<file path="config.mk">
export PLATFORM = asap7
export DESIGN_NAME = fp_op_sequencer
export DESIGN_NICKNAME = d
export VERILOG_FILES = /design/src/rtl/fp_pkg.sv /design/src/rtl/fp_lat_lookup.sv /design/src/rtl/fp_op_sequencer.sv
export SDC_FILE = /design/constraint.sdc
export NUM_CORES = 1
export LEC_CHECK = 0
export ABC_AREA = 1
export BUFFER_PORTS_ARGS = -buffer_cell BUFx3_ASAP7_75t_R
export CAP_MARGIN = 20
export CORE_MARGIN = 1
export CORE_UTILIZATION = 55
export CORNER = WC
export DETAILED_ROUTE_END_ITERATION = 7
export HOLD_SLACK_MARGIN = 10.0
export PLACE_DENSITY = 0.85
export SETUP_SLACK_MARGIN = 2.0
export SLEW_MARGIN = 20
export SYNTH_ARGS = -nofsm -noshare
export SYNTH_HDL_FRONTEND = slang
export SYNTH_HIERARCHICAL = 1
export SYNTH_MINIMUM_KEEP_SIZE = 0
export SYNTH_SLANG_ARGS = --single-unit
</file>
<file path="constraint.sdc">
# times in ps, capacitances in fF
create_clock -name clk -period 550 [get_ports clk]
set_input_delay 0 -clock clk [delete_from_list [all_inputs] [get_ports clk]]
set_output_delay 0 -clock clk [all_outputs]
set_load 0.5 [all_outputs]
</file>
<file path="src/rtl/fp_pkg.sv">
// Shared FP definitions: ALU op codes, sequencer state encoding, fflags bit order.
package fp_pkg;

  // FP ALU control codes (same encoding as the FP control unit)
  localparam logic [4:0] OP_ADD      = 5'b00000;
  localparam logic [4:0] OP_SUB      = 5'b00001;
  localparam logic [4:0] OP_MUL      = 5'b00010;
  localparam logic [4:0] OP_DIV      = 5'b00011;
  localparam logic [4:0] OP_SQRT     = 5'b00100;
  localparam logic [4:0] OP_MIN      = 5'b00101;
  localparam logic [4:0] OP_MAX      = 5'b00110;
  localparam logic [4:0] OP_MADD     = 5'b00111;
  localparam logic [4:0] OP_MSUB     = 5'b01000;
  localparam logic [4:0] OP_NMSUB    = 5'b01001;
  localparam logic [4:0] OP_NMADD    = 5'b01010;
  localparam logic [4:0] OP_SGNJ     = 5'b01011;
  localparam logic [4:0] OP_SGNJN    = 5'b01100;
  localparam logic [4:0] OP_SGNJX    = 5'b01101;
  localparam logic [4:0] OP_CVT_W_S  = 5'b01110;
  localparam logic [4:0] OP_CVT_WU_S = 5'b01111;
  localparam logic [4:0] OP_CVT_S_W  = 5'b10000;
  localparam logic [4:0] OP_CVT_S_WU = 5'b10001;
  localparam logic [4:0] OP_MV_X_W   = 5'b10010;
  localparam logic [4:0] OP_MV_W_X   = 5'b10011;
  localparam logic [4:0] OP_CLASS    = 5'b10100;
  localparam logic [4:0] OP_EQ       = 5'b10101;
  localparam logic [4:0] OP_LT       = 5'b10110;
  localparam logic [4:0] OP_LE       = 5'b10111;

  // Sequencer states
  typedef enum logic [1:0] {
    ST_IDLE = 2'd0,
    ST_EXEC = 2'd1,
    ST_DONE = 2'd2
  } seq_state_t;

  // fflags bit positions (fcsr order)
  localparam int unsigned FFLAG_NV = 4;
  localparam int unsigned FFLAG_DZ = 3;
  localparam int unsigned FFLAG_OF = 2;
  localparam int unsigned FFLAG_UF = 1;
  localparam int unsigned FFLAG_NX = 0;

endpackage

</file>
<file path="src/rtl/fp_lat_lookup.sv">
// Combinational op code -> fixed FP ALU latency in cycles (1..31).
module fp_lat_lookup
  import fp_pkg::*;
#(
  parameter int unsigned LAT_ADD  = 3,
  parameter int unsigned LAT_MUL  = 4,
  parameter int unsigned LAT_FMA  = 5,
  parameter int unsigned LAT_DIV  = 12,
  parameter int unsigned LAT_SQRT = 14
) (
  input  logic [4:0] i_op,
  output logic [4:0] o_lat
);

  // Map each op class to its latency; anything unlisted is single-cycle
  always_comb begin
    o_lat = 5'd1;
    case (i_op)
      OP_ADD, OP_SUB, OP_MIN, OP_MAX,
      OP_CVT_W_S, OP_CVT_WU_S, OP_CVT_S_W, OP_CVT_S_WU: o_lat = 5'(LAT_ADD);
      OP_MUL:                                           o_lat = 5'(LAT_MUL);
      OP_MADD, OP_MSUB, OP_NMSUB, OP_NMADD:             o_lat = 5'(LAT_FMA);
      OP_DIV:                                           o_lat = 5'(LAT_DIV);
      OP_SQRT:                                          o_lat = 5'(LAT_SQRT);
      default:                                          o_lat = 5'd1;
    endcase
  end

endmodule

</file>
<file path="src/rtl/fp_op_sequencer.sv">
// Issues one FP ALU op at a time, counts out its fixed latency, captures the
// result/fflags and holds them for writeback. Flush kills any in-flight op.
module fp_op_sequencer
  import fp_pkg::*;
#(
  parameter int unsigned LAT_ADD  = 3,
  parameter int unsigned LAT_MUL  = 4,
  parameter int unsigned LAT_FMA  = 5,
  parameter int unsigned LAT_DIV  = 12,
  parameter int unsigned LAT_SQRT = 14
) (
  input  logic        clk,
  input  logic        reset,
  input  logic        issue_valid,
  output logic        issue_ready,
  input  logic [4:0]  issue_op,
  input  logic [4:0]  issue_rd,
  input  logic        issue_to_int,
  input  logic        flush,
  output logic        alu_start,
  output logic [4:0]  alu_op,
  input  logic [31:0] alu_result,
  input  logic [4:0]  alu_fflags,
  output logic        wb_valid,
  input  logic        wb_ready,
  output logic [31:0] wb_data,
  output logic [4:0]  wb_rd,
  output logic        wb_to_int,
  output logic [4:0]  wb_fflags,
  output logic        busy
);

  seq_state_t  r_state;
  logic [4:0]  r_cnt;
  logic [4:0]  r_alu_op;
  logic [31:0] r_wb_data;
  logic [4:0]  r_wb_rd;
  logic        r_wb_to_int;
  logic [4:0]  r_wb_fflags;

  logic [4:0]  w_lat;
  logic        w_fire;
  logic        w_capture;

  fp_lat_lookup #(
    .LAT_ADD  (LAT_ADD),
    .LAT_MUL  (LAT_MUL),
    .LAT_FMA  (LAT_FMA),
    .LAT_DIV  (LAT_DIV),
    .LAT_SQRT (LAT_SQRT)
  ) u_lat (
    .i_op  (issue_op),
    .o_lat (w_lat)
  );

  // Handshake and capture qualifiers; flush masks both the issue and the capture
  always_comb begin
    issue_ready = (r_state == ST_IDLE) && !flush;
    w_fire      = issue_valid && issue_ready && !reset;
    w_capture   = (r_state == ST_EXEC) && (r_cnt == 5'd0) && !flush;
    alu_start   = w_fire;
    // present the new op code in the start cycle, the latched one afterwards
    alu_op      = w_fire ? issue_op : r_alu_op;
    wb_valid    = (r_state == ST_DONE) && !flush;
    busy        = (r_state != ST_IDLE);
    wb_data     = r_wb_data;
    wb_rd       = r_wb_rd;
    wb_to_int   = r_wb_to_int;
    wb_fflags   = r_wb_fflags;
  end

  // FSM and latency counter; counter holds at zero rather than wrapping
  always_ff @(posedge clk) begin
    if (reset || flush) begin
      r_state <= ST_IDLE;
      r_cnt   <= '0;
    end else begin
      case (r_state)
        ST_IDLE: begin
          if (w_fire) begin
            r_state <= ST_EXEC;
            r_cnt   <= w_lat - 5'd1;
          end
        end
        ST_EXEC: begin
          if (r_cnt == 5'd0) begin
            r_state <= ST_DONE;
          end else begin
            r_cnt <= r_cnt - 5'd1;
          end
        end
        ST_DONE: begin
          if (wb_ready) begin
            r_state <= ST_IDLE;
          end
        end
        default: begin
          r_state <= ST_IDLE;
          r_cnt   <= '0;
        end
      endcase
    end
  end

  // Data registers: latched on issue / capture, cleared only by reset
  always_ff @(posedge clk) begin
    if (reset) begin
      r_alu_op    <= '0;
      r_wb_rd     <= '0;
      r_wb_to_int <= 1'b0;
      r_wb_data   <= '0;
      r_wb_fflags <= '0;
    end else begin
      if (w_fire) begin
        r_alu_op    <= issue_op;
        r_wb_rd     <= issue_rd;
        r_wb_to_int <= issue_to_int;
      end
      if (w_capture) begin
        r_wb_data   <= alu_result;
        r_wb_fflags <= alu_fflags;
      end
    end
  end

endmodule
</file>
==> results of run 1 <==
per-layer routing:
metal	part of all wire	vias up	GRT usage	wire, um
M4	0.11	88	0.03049	145
M1	-	1571	-	-
M7	0	-	0	0
M6	0	0	0	0
M5	0.059	0	0.04398	80
M2	0.29	2163	0.2129	393
M3	0.54	323	0.2349	738
cells by family after synthesis:
group / count (synthesis)
AOI/OAI and AO/OA: 118
xor gates and xnor gates: 1
buffers and inverters: 85
DFF: 55
other: 1
and+or+nand+nor: 54
worst min path at each step:
stage / from / end / slack [ps] / depth (start not counted)
after floorplan: alu_result[0] / wb_data[0]$_SDFFE_PP0P_ / 17 / 1
after global placement: alu_result[12] / wb_data[12]$_SDFFE_PP0P_ / 40 / 2
after detailed placement: alu_result[23] / wb_data[23]$_SDFFE_PP0P_ / 41 / 2
after CTS: alu_fflags[1] / wb_fflags[1]$_SDFFE_PP0P_ / -74 / 2
after global routing: issue_op[2] / r_alu_op[2]$_SDFF_PP0_ / 16 / 5
final: issue_op[2] / r_alu_op[2]$_SDFF_PP0_ / 16 / 5
layout by cell type (no fill, tap or decap), drive strengths merged, types with 3 or more instances in the layout:
cell	netlist	layout
BUF	18	311
OA21	89	89
INV	67	68
DFFHQN	55	55
NOR2	16	16
NAND2	16	16
OAI21	11	11
AOI21	11	11
AND2	9	9
AO21	6	6
AND3	4	4
NAND3	4	4
OR2	3	3
flip-flops by register name, summed over array words and instances, names as in the netlist:
register and flops:
wb_fflags 5, r_cnt 5, wb_rd 5, r_alu_op 5, r_state 2, wb_to_int 1, wb_data 32
per-stage QoR:
step,power [mW],instances
6_report,0.2045,671
4_1_cts,0.1903,575
2_1_floorplan,0.1277,314
3_5_place_dp,0.1407,465
3_3_place_gp,0.1404,465
5_1_grt,0.2074,671
final cells by class:
cell class | instances | area [um2]
clock inverters | 2 | 0.4520
tie cells | 1 | 0.04374
flip-flops and latches | 55 | 16.04
well taps | 62 | 1.808
fillers | 220 | 6.532
repair buffers | 305 | 23.93
clock buffers | 6 | 0.4811
inverters | 67 | 3.193
multi-input cells | 173 | 18.04
report_power, final:
group          switching [mW]  internal [mW]
combinational          0.0235         0.0334
sequential            0.00146         0.0983
clock                  0.0342         0.0128
total                  0.0591          0.144
worst max-delay path, cell delays in order, from the launching register on:
cell	delay, ps
DFFHQNx1	156
AND2x2	56
INVx3	13
NOR2x1	34
BUFx3	66
NOR2x1	27
AO21x1	43
BUFx3	31
timing repair:
item	CTS	global route
setup endpoints to repair	5	5
hold buffers	102	93
setup buffers	0	1
gates resized for setup	1	0
hold endpoints to repair	55	55
==> flow_summary.json, run 1 <==
{
  "status": "completed",
  "root_buffer": "BUFx2",
  "max_freq_ghz": 1.909,
  "first_global_vias": 3384,
  "hold_ws_ps": 15.74,
  "crit_start": "r_state[1]$_SDFFE_PP0P_",
  "placed_area_um2": 48.45,
  "cts_buffers": 5,
  "die_w_um": 10.50,
  "r2r-start": "r_state[1]$_SDFFE_PP0P_",
  "place_congestion": 0.5260,
  "initial_core_util": 0.5639,
  "post-place-ws_ps": 86.02,
  "viasPerCell": 6.177,
  "clock_latency_ps": 99,
  "final_nets": 661,
  "synth_top_area_frac": 0.4034,
  "synth_compound_area_frac": 0.3106,
  "fin_area_um2": 63.98,
  "yosysSeqAreaShare": 0.4034,
  "design.die.area_um2": 110.3,
  "first_pass_iters": 4,
  "start_kind": "register",
  "dr_total_vias": 4145,
  "synth_nets": 367,
  "port_buffers": 104,
  "core-area_um2": 70.51,
  "syn2layout_area_growth_pct": 60.91,
  "drt_iter0_markers": 67,
  "endpoint_kind": "primary output",
  "grt_pass1_wl_um": 1525,
  "rrSetupSlack_ps": 34,
  "avgRoutedWirePerCell_um": 2.024,
  "diodes": 0,
  "period_needed_ps": 523.7,
  "synth_ff_type": "DFFHQNx1",
  "drt_wl_total_um": 1358,
  "synth_simple_gate_area_frac": 0.1390,
  "cts_htree_levels": 2,
  "period_share": 0.9522,
  "synth_area_leader_cell": "DFFHQNx1",
  "grtUsageTotal": 0.1079,
  "fin_ws_ps": 26.29,
  "synthesis.area_um2": 39.76,
  "arrival_ps": 524,
  "avgSynthCellArea_um2": 0.1266,
  "tightest_slew_ps": 151.2,
  "place_hpwl_um": 616.8,
  "ys_warn_count": 33,
  "ant_nets": 0,
  "rows": 31,
  "top_level_ports": 105,
  "cts.path.max_buffers": 2,
  "required_ps": 550,
  "synthTopCellsByArea": "DFFHQNx1, OA21x2, INVx1",
  "power_density_nw_per_um2": 3196,
  "leakagePower_nw": 994.8,
  "hold_viol_final": 0,
  "synth_xor_area_frac": 0.004034,
  "die-height_um": 10.50,
  "synth_comb_area_leader": "compound AO/OA/AOI/OAI gates",
  "ir_worst_vdd_uv": 1373,
  "finClkSkew_ps": 15.57,
  "grt.overflow.total": 0,
  "critPathKind": "register to primary output",
  "grt_max_degree": 49,
  "clk_pin_slew_ps": 86,
  "numClockSinks": 55,
  "synth_common_cells": "OA21x2, INVx1, DFFHQNx1",
  "setup_tns_ps": 0,
  "finalSetupViolCount": 0,
  "final_util": 0.9074,
  "maxCapViolations": 0,
  "slew_violations": 0,
  "rsz0062_at_grt": "false",
  "r2r_end": "wb_data[31]$_SDFFE_PP0P_",
  "synth_seq_cells": 55,
  "syn-instance-count": 314,
  "synth_cell_types": 28,
  "r2r_cells": 8,
  "drive_gt1_frac": 0.7077,
  "async_flop_share": 0,
  "min_path_type": "input port to register",
  "critPathMaxFanout": 18,
  "slew_headroom": 0.5276,
  "yosysMostFrequentCell": "OA21x2",
  "drc": 0,
  "cts_tree": "done",
  "critical_path.endpoint": "alu_op[3]",
  "synthAdderAreaFrac": 0
}
Note: power is estimated with default switching activity, not from simulation.
==> inputs of run 2 (changes only) <==
--- a/config.mk
+++ b/config.mk
@@ -13,11 +13,10 @@
 export CORNER = WC
 export DETAILED_ROUTE_END_ITERATION = 7
 export HOLD_SLACK_MARGIN = 10.0
-export PLACE_DENSITY = 0.85
+export MAX_ROUTING_LAYER = M5
+export PLACE_DENSITY = 0.82
 export SETUP_SLACK_MARGIN = 2.0
 export SLEW_MARGIN = 20
 export SYNTH_ARGS = -nofsm -noshare
 export SYNTH_HDL_FRONTEND = slang
-export SYNTH_HIERARCHICAL = 1
-export SYNTH_MINIMUM_KEEP_SIZE = 0
 export SYNTH_SLANG_ARGS = --single-unit
==> run 2 against run 1 <==
  * First-iteration DRC count grew 19%
  * Largest power group unchanged
  * Power shrank 6.9%
  * Combinational power shrank 3%
  * Clock power shrank 20%
  * Critical path type is now register to register
==> flow_summary.json, run 2 <==
{
  "design.die.area_um2": 134.1,
  "rsz0062_at_grt": "true",
  "start_kind": "register",
  "synth_nets": 437,
  "endpoint_kind": "register",
  "final_nets": 678,
  "crit_start": "r_state[0]$_SDFFE_PP0P_",
  "tightest_slew_ps": 236.7,
  "synth_ff_type": "DFFHQNx1",
  "switchingPower_uw": 57.16,
  "ir_worst_vdd_uv": 1344,
  "period_share": 0.9765,
  "finalSetupViolCount": 0,
  "slew_violations": 0,
  "arrival_ps": 607,
  "diodes": 0,
  "status": "completed",
  "synth_top_area_frac": 0.3176,
  "synth_common_cells": "INVx1, DFFHQNx1, AOI21x1",
  "synthesis.area_um2": 50.51,
  "synth_seq_cells": 55,
  "rrSetupSlack_ps": 13,
  "hold_viol_final": 0,
  "synth_cell_types": 27,
  "clk_pin_slew_ps": 76,
  "drt_iter0_markers": 80,
  "ant_nets": 0,
  "slowest_delay_ps": 105,
  "viasPerCell": 6.161,
  "grt_pass1_wl_um": 1810,
  "yosysMostFrequentCell": "INVx1",
  "syn-instance-count": 384,
  "clock_latency_ps": 87,
  "grt_max_degree": 39,
  "r2r-start": "r_state[0]$_SDFFE_PP0P_",
  "async_flop_share": 0,
  "numClockSinks": 55,
  "avgRoutedWirePerCell_um": 1.728,
  "ys_warn_count": 1,
  "seqPwrFrac": 0.509,
  "cts_buffers": 5,
  "first_global_vias": 3908,
  "syn2layout_area_growth_pct": 40.50,
  "drive_gt1_frac": 0.4992,
  "cts_tree": "done",
  "cts_htree_levels": 2,
  "drt_wl_total_um": 1201,
  "rows": 35,
  "leakagePower_nw": 961.1,
  "final_cell_mix": "BUFx2, BUFx3, INVx1",
  "critPathMaxFanout": 37,
  "p_clk_frac": 0.197,
  "largest_reg_flops": 32,
  "required_ps": 620,
  "path_common_cell": "OAI21x1",
  "total_power_uw": 190.3,
  "path_delay_family": "simple AND/OR/NAND/NOR gates",
  "worstHoldStart": "alu_result[17]",
  "cp_slowest_cell": "DFFHQNx1",
  "synth_area_leader_cell": "DFFHQNx1",
  "die_w_um": 11.58,
  "port_buffers": 104,
  "layout_commonest_cell": "BUFx2",
  "cts.path.max_buffers": 2,
  "first_pass_iters": 3,
  "die-height_um": 11.58,
  "max_freq_ghz": 1.862,
  "path_cells": "INVx3 -> NAND2x2 -> AND2x2 -> NAND2x1 -> OAI21x1 -> NOR2x1 -> NAND3x2 -> BUFx6f -> OAI21x1 -> AOI21x1 -> BUFx2",
  "critPathKind": "register to register",
  "drc": 0,
  "hold_ws_ps": 11.64,
  "root_buffer": "BUFx2",
  "combPwrFrac": 0.294,
  "yosysSeqAreaShare": 0.3176,
  "min_path_type": "input port to register",
  "swShare": 0.3003,
  "maxCapViolations": 0,
  "dr_total_vias": 4282,
  "slew_headroom": 0.2603,
  "core-area_um2": 89.81,
  "initial_core_util": 0.5623,
  "grtUsageTotal": 0.1328,
  "avgSynthCellArea_um2": 0.1315,
  "period_needed_ps": 537.1,
  "grt.overflow.total": 0,
  "worstPathBufferInverterCount": 3,
  "p_int_uw": 132.2,
  "synthTopCellsByArea": "DFFHQNx1, AOI21x1, OAI21x1",
  "power_density_nw_per_um2": 2682,
  "finClkSkew_ps": 9.773,
  "top_level_ports": 105,
  "place_congestion": 0.5472,
  "place_hpwl_um": 723.8
}
## run 2: cell count changes after synthesis, moves of 7 or more
| cell | previous run | this run |
|---|---|---|
| AOI21x1 | 11 | 51 |
| BUFx2 | 7 | 16 |
| NAND3x1 | 3 | 33 |
| NOR2x1 | 13 | 26 |
| OA211x2 | 0 | 7 |
| OA21x2 | 89 | 3 |
| OAI21x1 | 11 | 49 |
## run 2: logic make-up after synthesis
logic type	after synthesis	share of synthesized area
AO/OA/AOI/OAI	119	0.2699
buffers and inverters	102	0.1432
flip-flops	55	0.3176
AND/OR/NAND/NOR	108	0.2693
## run 2: metal layers
metal,wire length [um],track usage,part of all wire
M4,80,0.01813,0.067
M3,624,0.2092,0.52
M6,0,-,0
M7,0,-,0
M5,71,0.03818,0.059
M2,424,0.2296,0.35
## run 2: metrics by stage
step,worst slack [ps],util,area [um2],instances,setup TNS (ps)
floorplan,85.22,-,50.51,384,0
global placement,51.59,0.6518,58.54,534,0
detailed placement,41.28,0.6518,58.54,534,0
CTS,2.748,0.7459,67.00,650,0
global route,-0.8417,0.7901,70.96,695,-0.8417
finish,12.95,0.7901,70.96,695,0
## run 2: what timing repair did
| action | 4_1_cts | 5_1_grt |
|---|---|---|
| setup buffers | 0 | 2 |
| gates resized for setup | 0 | 4 |
| endpoints found under the setup margin | 0 | 22 |
| hold endpoints to repair | 55 | 38 |
| hold buffers | 109 | 41 |
## run 2: final timing paths
path / end / cells after the start
worst max register to register: wb_data[14]$_SDFFE_PP0P_ / 11
worst min register to register: wb_data[7]$_SDFFE_PP0P_ / 3
worst max-delay path: wb_data[14]$_SDFFE_PP0P_ / 11
worst min-delay path: wb_data[17]$_SDFFE_PP0P_ / 6
## run 2: power groups by stage
| stage | logic [mW] | registers, mW | clock network, mW |
|---|---|---|---|
| 5_1_grt | 0.0584 | 0.0970 | 0.0401 |
| 2_1_floorplan | 0.0307 | 0.101 | 0 |
| 3_5_place_dp | 0.0413 | 0.101 | 0 |
| 4_1_cts | 0.0498 | 0.0969 | 0.0379 |
| 6_report | 0.0560 | 0.0969 | 0.0375 |
| 3_3_place_gp | 0.0411 | 0.101 | 0 |
## run 2: layout make-up
class	instances	area [um2]
Clock inverter	1	0.07290
Multi-Input combinational cell	227	27.29
Sequential cell	55	16.04
Inverter	70	3.237
Timing Repair Buffer	266	21.84
Clock buffer	6	0.4374
Tap cell	70	2.041
Fill cell	362	18.85
## run 2: worst register-to-register path, delay by kind of cell, from the launching register on
kind,cells,stage delay [ps]
AND/OR/NAND/NOR,5,198
AO/OA/AOI/OAI,3,98
buffers and inverters,3,119
flip-flops,1,105
==> inputs of run 3 (changes only) <==
--- a/config.mk
+++ b/config.mk
@@ -15,8 +15,8 @@
 export HOLD_SLACK_MARGIN = 10.0
 export MAX_ROUTING_LAYER = M5
 export PLACE_DENSITY = 0.82
-export SETUP_SLACK_MARGIN = 2.0
-export SLEW_MARGIN = 20
+export SETUP_SLACK_MARGIN = 30.0
+export SLEW_MARGIN = 15
 export SYNTH_ARGS = -nofsm -noshare
 export SYNTH_HDL_FRONTEND = slang
 export SYNTH_SLANG_ARGS = --single-unit
==> constraint.sdc (replaced) <==
# times in ps, capacitances in fF
create_clock -name clk -period 550 [get_ports clk]
set_input_delay 0 -clock clk [delete_from_list [all_inputs] [get_ports clk]]
set_output_delay 0 -clock clk [all_outputs]
set_load 2 [all_outputs]
==> run 3 against run 2 <==
  * Final area fell by 1.2%
  * Critical endpoint is now wb_data[25]$_SDFFE_PP0P_
  * First-iteration DRC count fell by 26%
  * Count of clock-buffer cells in the layout did not move
  * Clock skew rose by 0.84 ps
  * Clock power barely moved
  * Power rose by 0.46%
  * Cell count fell by 1.0%
  * Register-to-register slack improved by 36 ps
  * Non-clock buffer count fell by 7
  * Utilization fell by 0.96 points
==> flow_summary.json, run 3 (synthesis gave the netlist of run 2 again) <==
{
  "status": "completed",
  "port_buffers": 104,
  "rsz0062_at_grt": "false",
  "die-height_um": 11.58,
  "r2r_cells": 11,
  "cts_htree_levels": 2,
  "arrival_ps": 560,
  "path_cells": "INVx3 -> NAND2x2 -> BUFx2 -> NOR2x1 -> INVx1 -> OAI21x1 -> NOR2x2 -> NAND3x2 -> BUFx8 -> OAI21x1 -> AOI21x1",
  "stdcell_count": 688,
  "setup_tns_ps": 0,
  "clock_latency_ps": 87,
  "grt.overflow.total": 0,
  "cts_buffers": 5,
  "drt_wl_total_um": 1136,
  "drt_iter0_markers": 59,
  "initial_core_util": 0.5623,
  "grt_max_degree": 39,
  "required_ps": 609,
  "start_kind": "register",
  "clk_pin_slew_ps": 73,
  "die_w_um": 11.58,
  "numClockSinks": 55,
  "core-area_um2": 89.81,
  "period_needed_ps": 501.1,
  "max_freq_ghz": 1.996,
  "min_to": "wb_data[9]$_SDFFE_PP0P_",
  "grtUsageTotal": 0.1320,
  "place_hpwl_um": 723.8,
  "place_congestion": 0.5472,
  "power_density_nw_per_um2": 2728,
  "r2r_end": "wb_data[25]$_SDFFE_PP0P_",
  "drc": 0,
  "cts.path.max_buffers": 2,
  "slew_violations": 0,
  "design.die.area_um2": 134.1,
  "diodes": 0,
  "ant_nets": 0,
  "ir_worst_vdd_uv": 1349,
  "rrSetupSlack_ps": 49,
  "first_pass_iters": 4,
  "slowest_delay_ps": 106,
  "critPathMaxFanout": 37,
  "fin_area_um2": 70.10,
  "period_share": 0.9111,
  "final_cell_mix": "BUFx2, BUFx3, INVx1",
  "top_level_ports": 105,
  "critPathKind": "register to register",
  "rows": 35,
  "grt_pass1_wl_um": 1805,
  "syn2layout_area_growth_pct": 38.80,
  "final_nets": 671,
  "cp_slowest_cell": "DFFHQNx1",
  "leakagePower_nw": 929.4,
  "drive_gt1_frac": 0.4935,
  "slew_headroom": 0.2151,
  "viasPerCell": 6.007,
  "path_common_cell": "OAI21x1",
  "min_path_type": "input port to register",
  "first_global_vias": 3909,
  "cts_tree": "done",
  "finalSetupViolCount": 0,
  "largest_reg_flops": 32,
  "avgRoutedWirePerCell_um": 1.651,
  "tightest_slew_ps": 251.2,
  "dp_cells": 534,
  "worstHoldStart": "alu_result[9]",
  "layout_commonest_cell": "BUFx2",
  "final_util": 0.7805,
  "whs_path_depth": 6,
  "maxCapViolations": 0,
  "r2r-start": "r_state[0]$_SDFFE_PP0P_",
  "root_buffer": "BUFx2",
  "endpoint_kind": "register",
  "hold_viol_final": 0,
  "dr_total_vias": 4133,
  "finClkSkew_ps": 10.61,
  "placed_area_um2": 58.54
}
==> run 3: per-stage QoR <==
stage               power [mW]  hold WS, ps  setup slack (ps)
detailed placement      0.1435        43.67             41.28
floorplan               0.1329        13.24             85.22
finish                  0.1912        13.83             48.87
global route            0.1968        11.68             40.63
global placement        0.1433        43.24             51.59
CTS                     0.1878       -11.87             33.01
==> run 3: cell type report <==
class | instances | area, um2
sequential | 55 | 16.04
clock inverter | 1 | 0.07290
multi-input combinational | 227 | 27.29
clock buffer | 6 | 0.4374
timing repair buffer | 259 | 20.98
tap | 70 | 2.041
inverter | 70 | 3.237
fill | 360 | 19.71
==> run 3: worst max path at each step <==
stage,start,end,slack [ps]
finish,r_state[0]$_SDFFE_PP0P_,wb_data[25]$_SDFFE_PP0P_,49
global route,r_state[0]$_SDFFE_PP0P_,wb_data[1]$_SDFFE_PP0P_,41
CTS,r_state[0]$_SDFFE_PP0P_,wb_data[11]$_SDFFE_PP0P_,33
detailed placement,r_state[0]$_SDFFE_PP0P_,wb_data[13]$_SDFFE_PP0P_,41
global placement,r_state[0]$_SDFFE_PP0P_,wb_data[29]$_SDFFE_PP0P_,52
floorplan,r_state[0]$_SDFFE_PP0P_,wb_data[10]$_SDFFE_PP0P_,85
==> run 3: report_power, final <==
part / internal, mW / switching, mW
combinational: 0.0269 / 0.0294
sequential: 0.0959 / 0.000799
clock: 0.00943 / 0.0279
total: 0.132 / 0.0581
==> run 3: timing repair <==
item,4_1_cts,5_1_grt
setup buffers,0,6
setup endpoints to repair,20,33
pin swaps,0,1
cloned,0,0
hold buffers,109,32
resized for setup,3,2
endpoints found under the hold margin,55,32
==> run 3: critical path: cells and delay by family, from the launching register on <==
family	cells	cell delay, ps
buf+inv	4	157
compound gates	3	73
simple gates	4	120
flops	1	106
==> run 3: per-layer routing <==
metal	up-vias	GRT usage	wire, um
M6	0	-	0
M4	72	0.01843	77
M2	2153	0.2257	408
M1	1687	-	-
M7	-	-	0
M5	0	0.03818	72
M3	221	0.2097	579
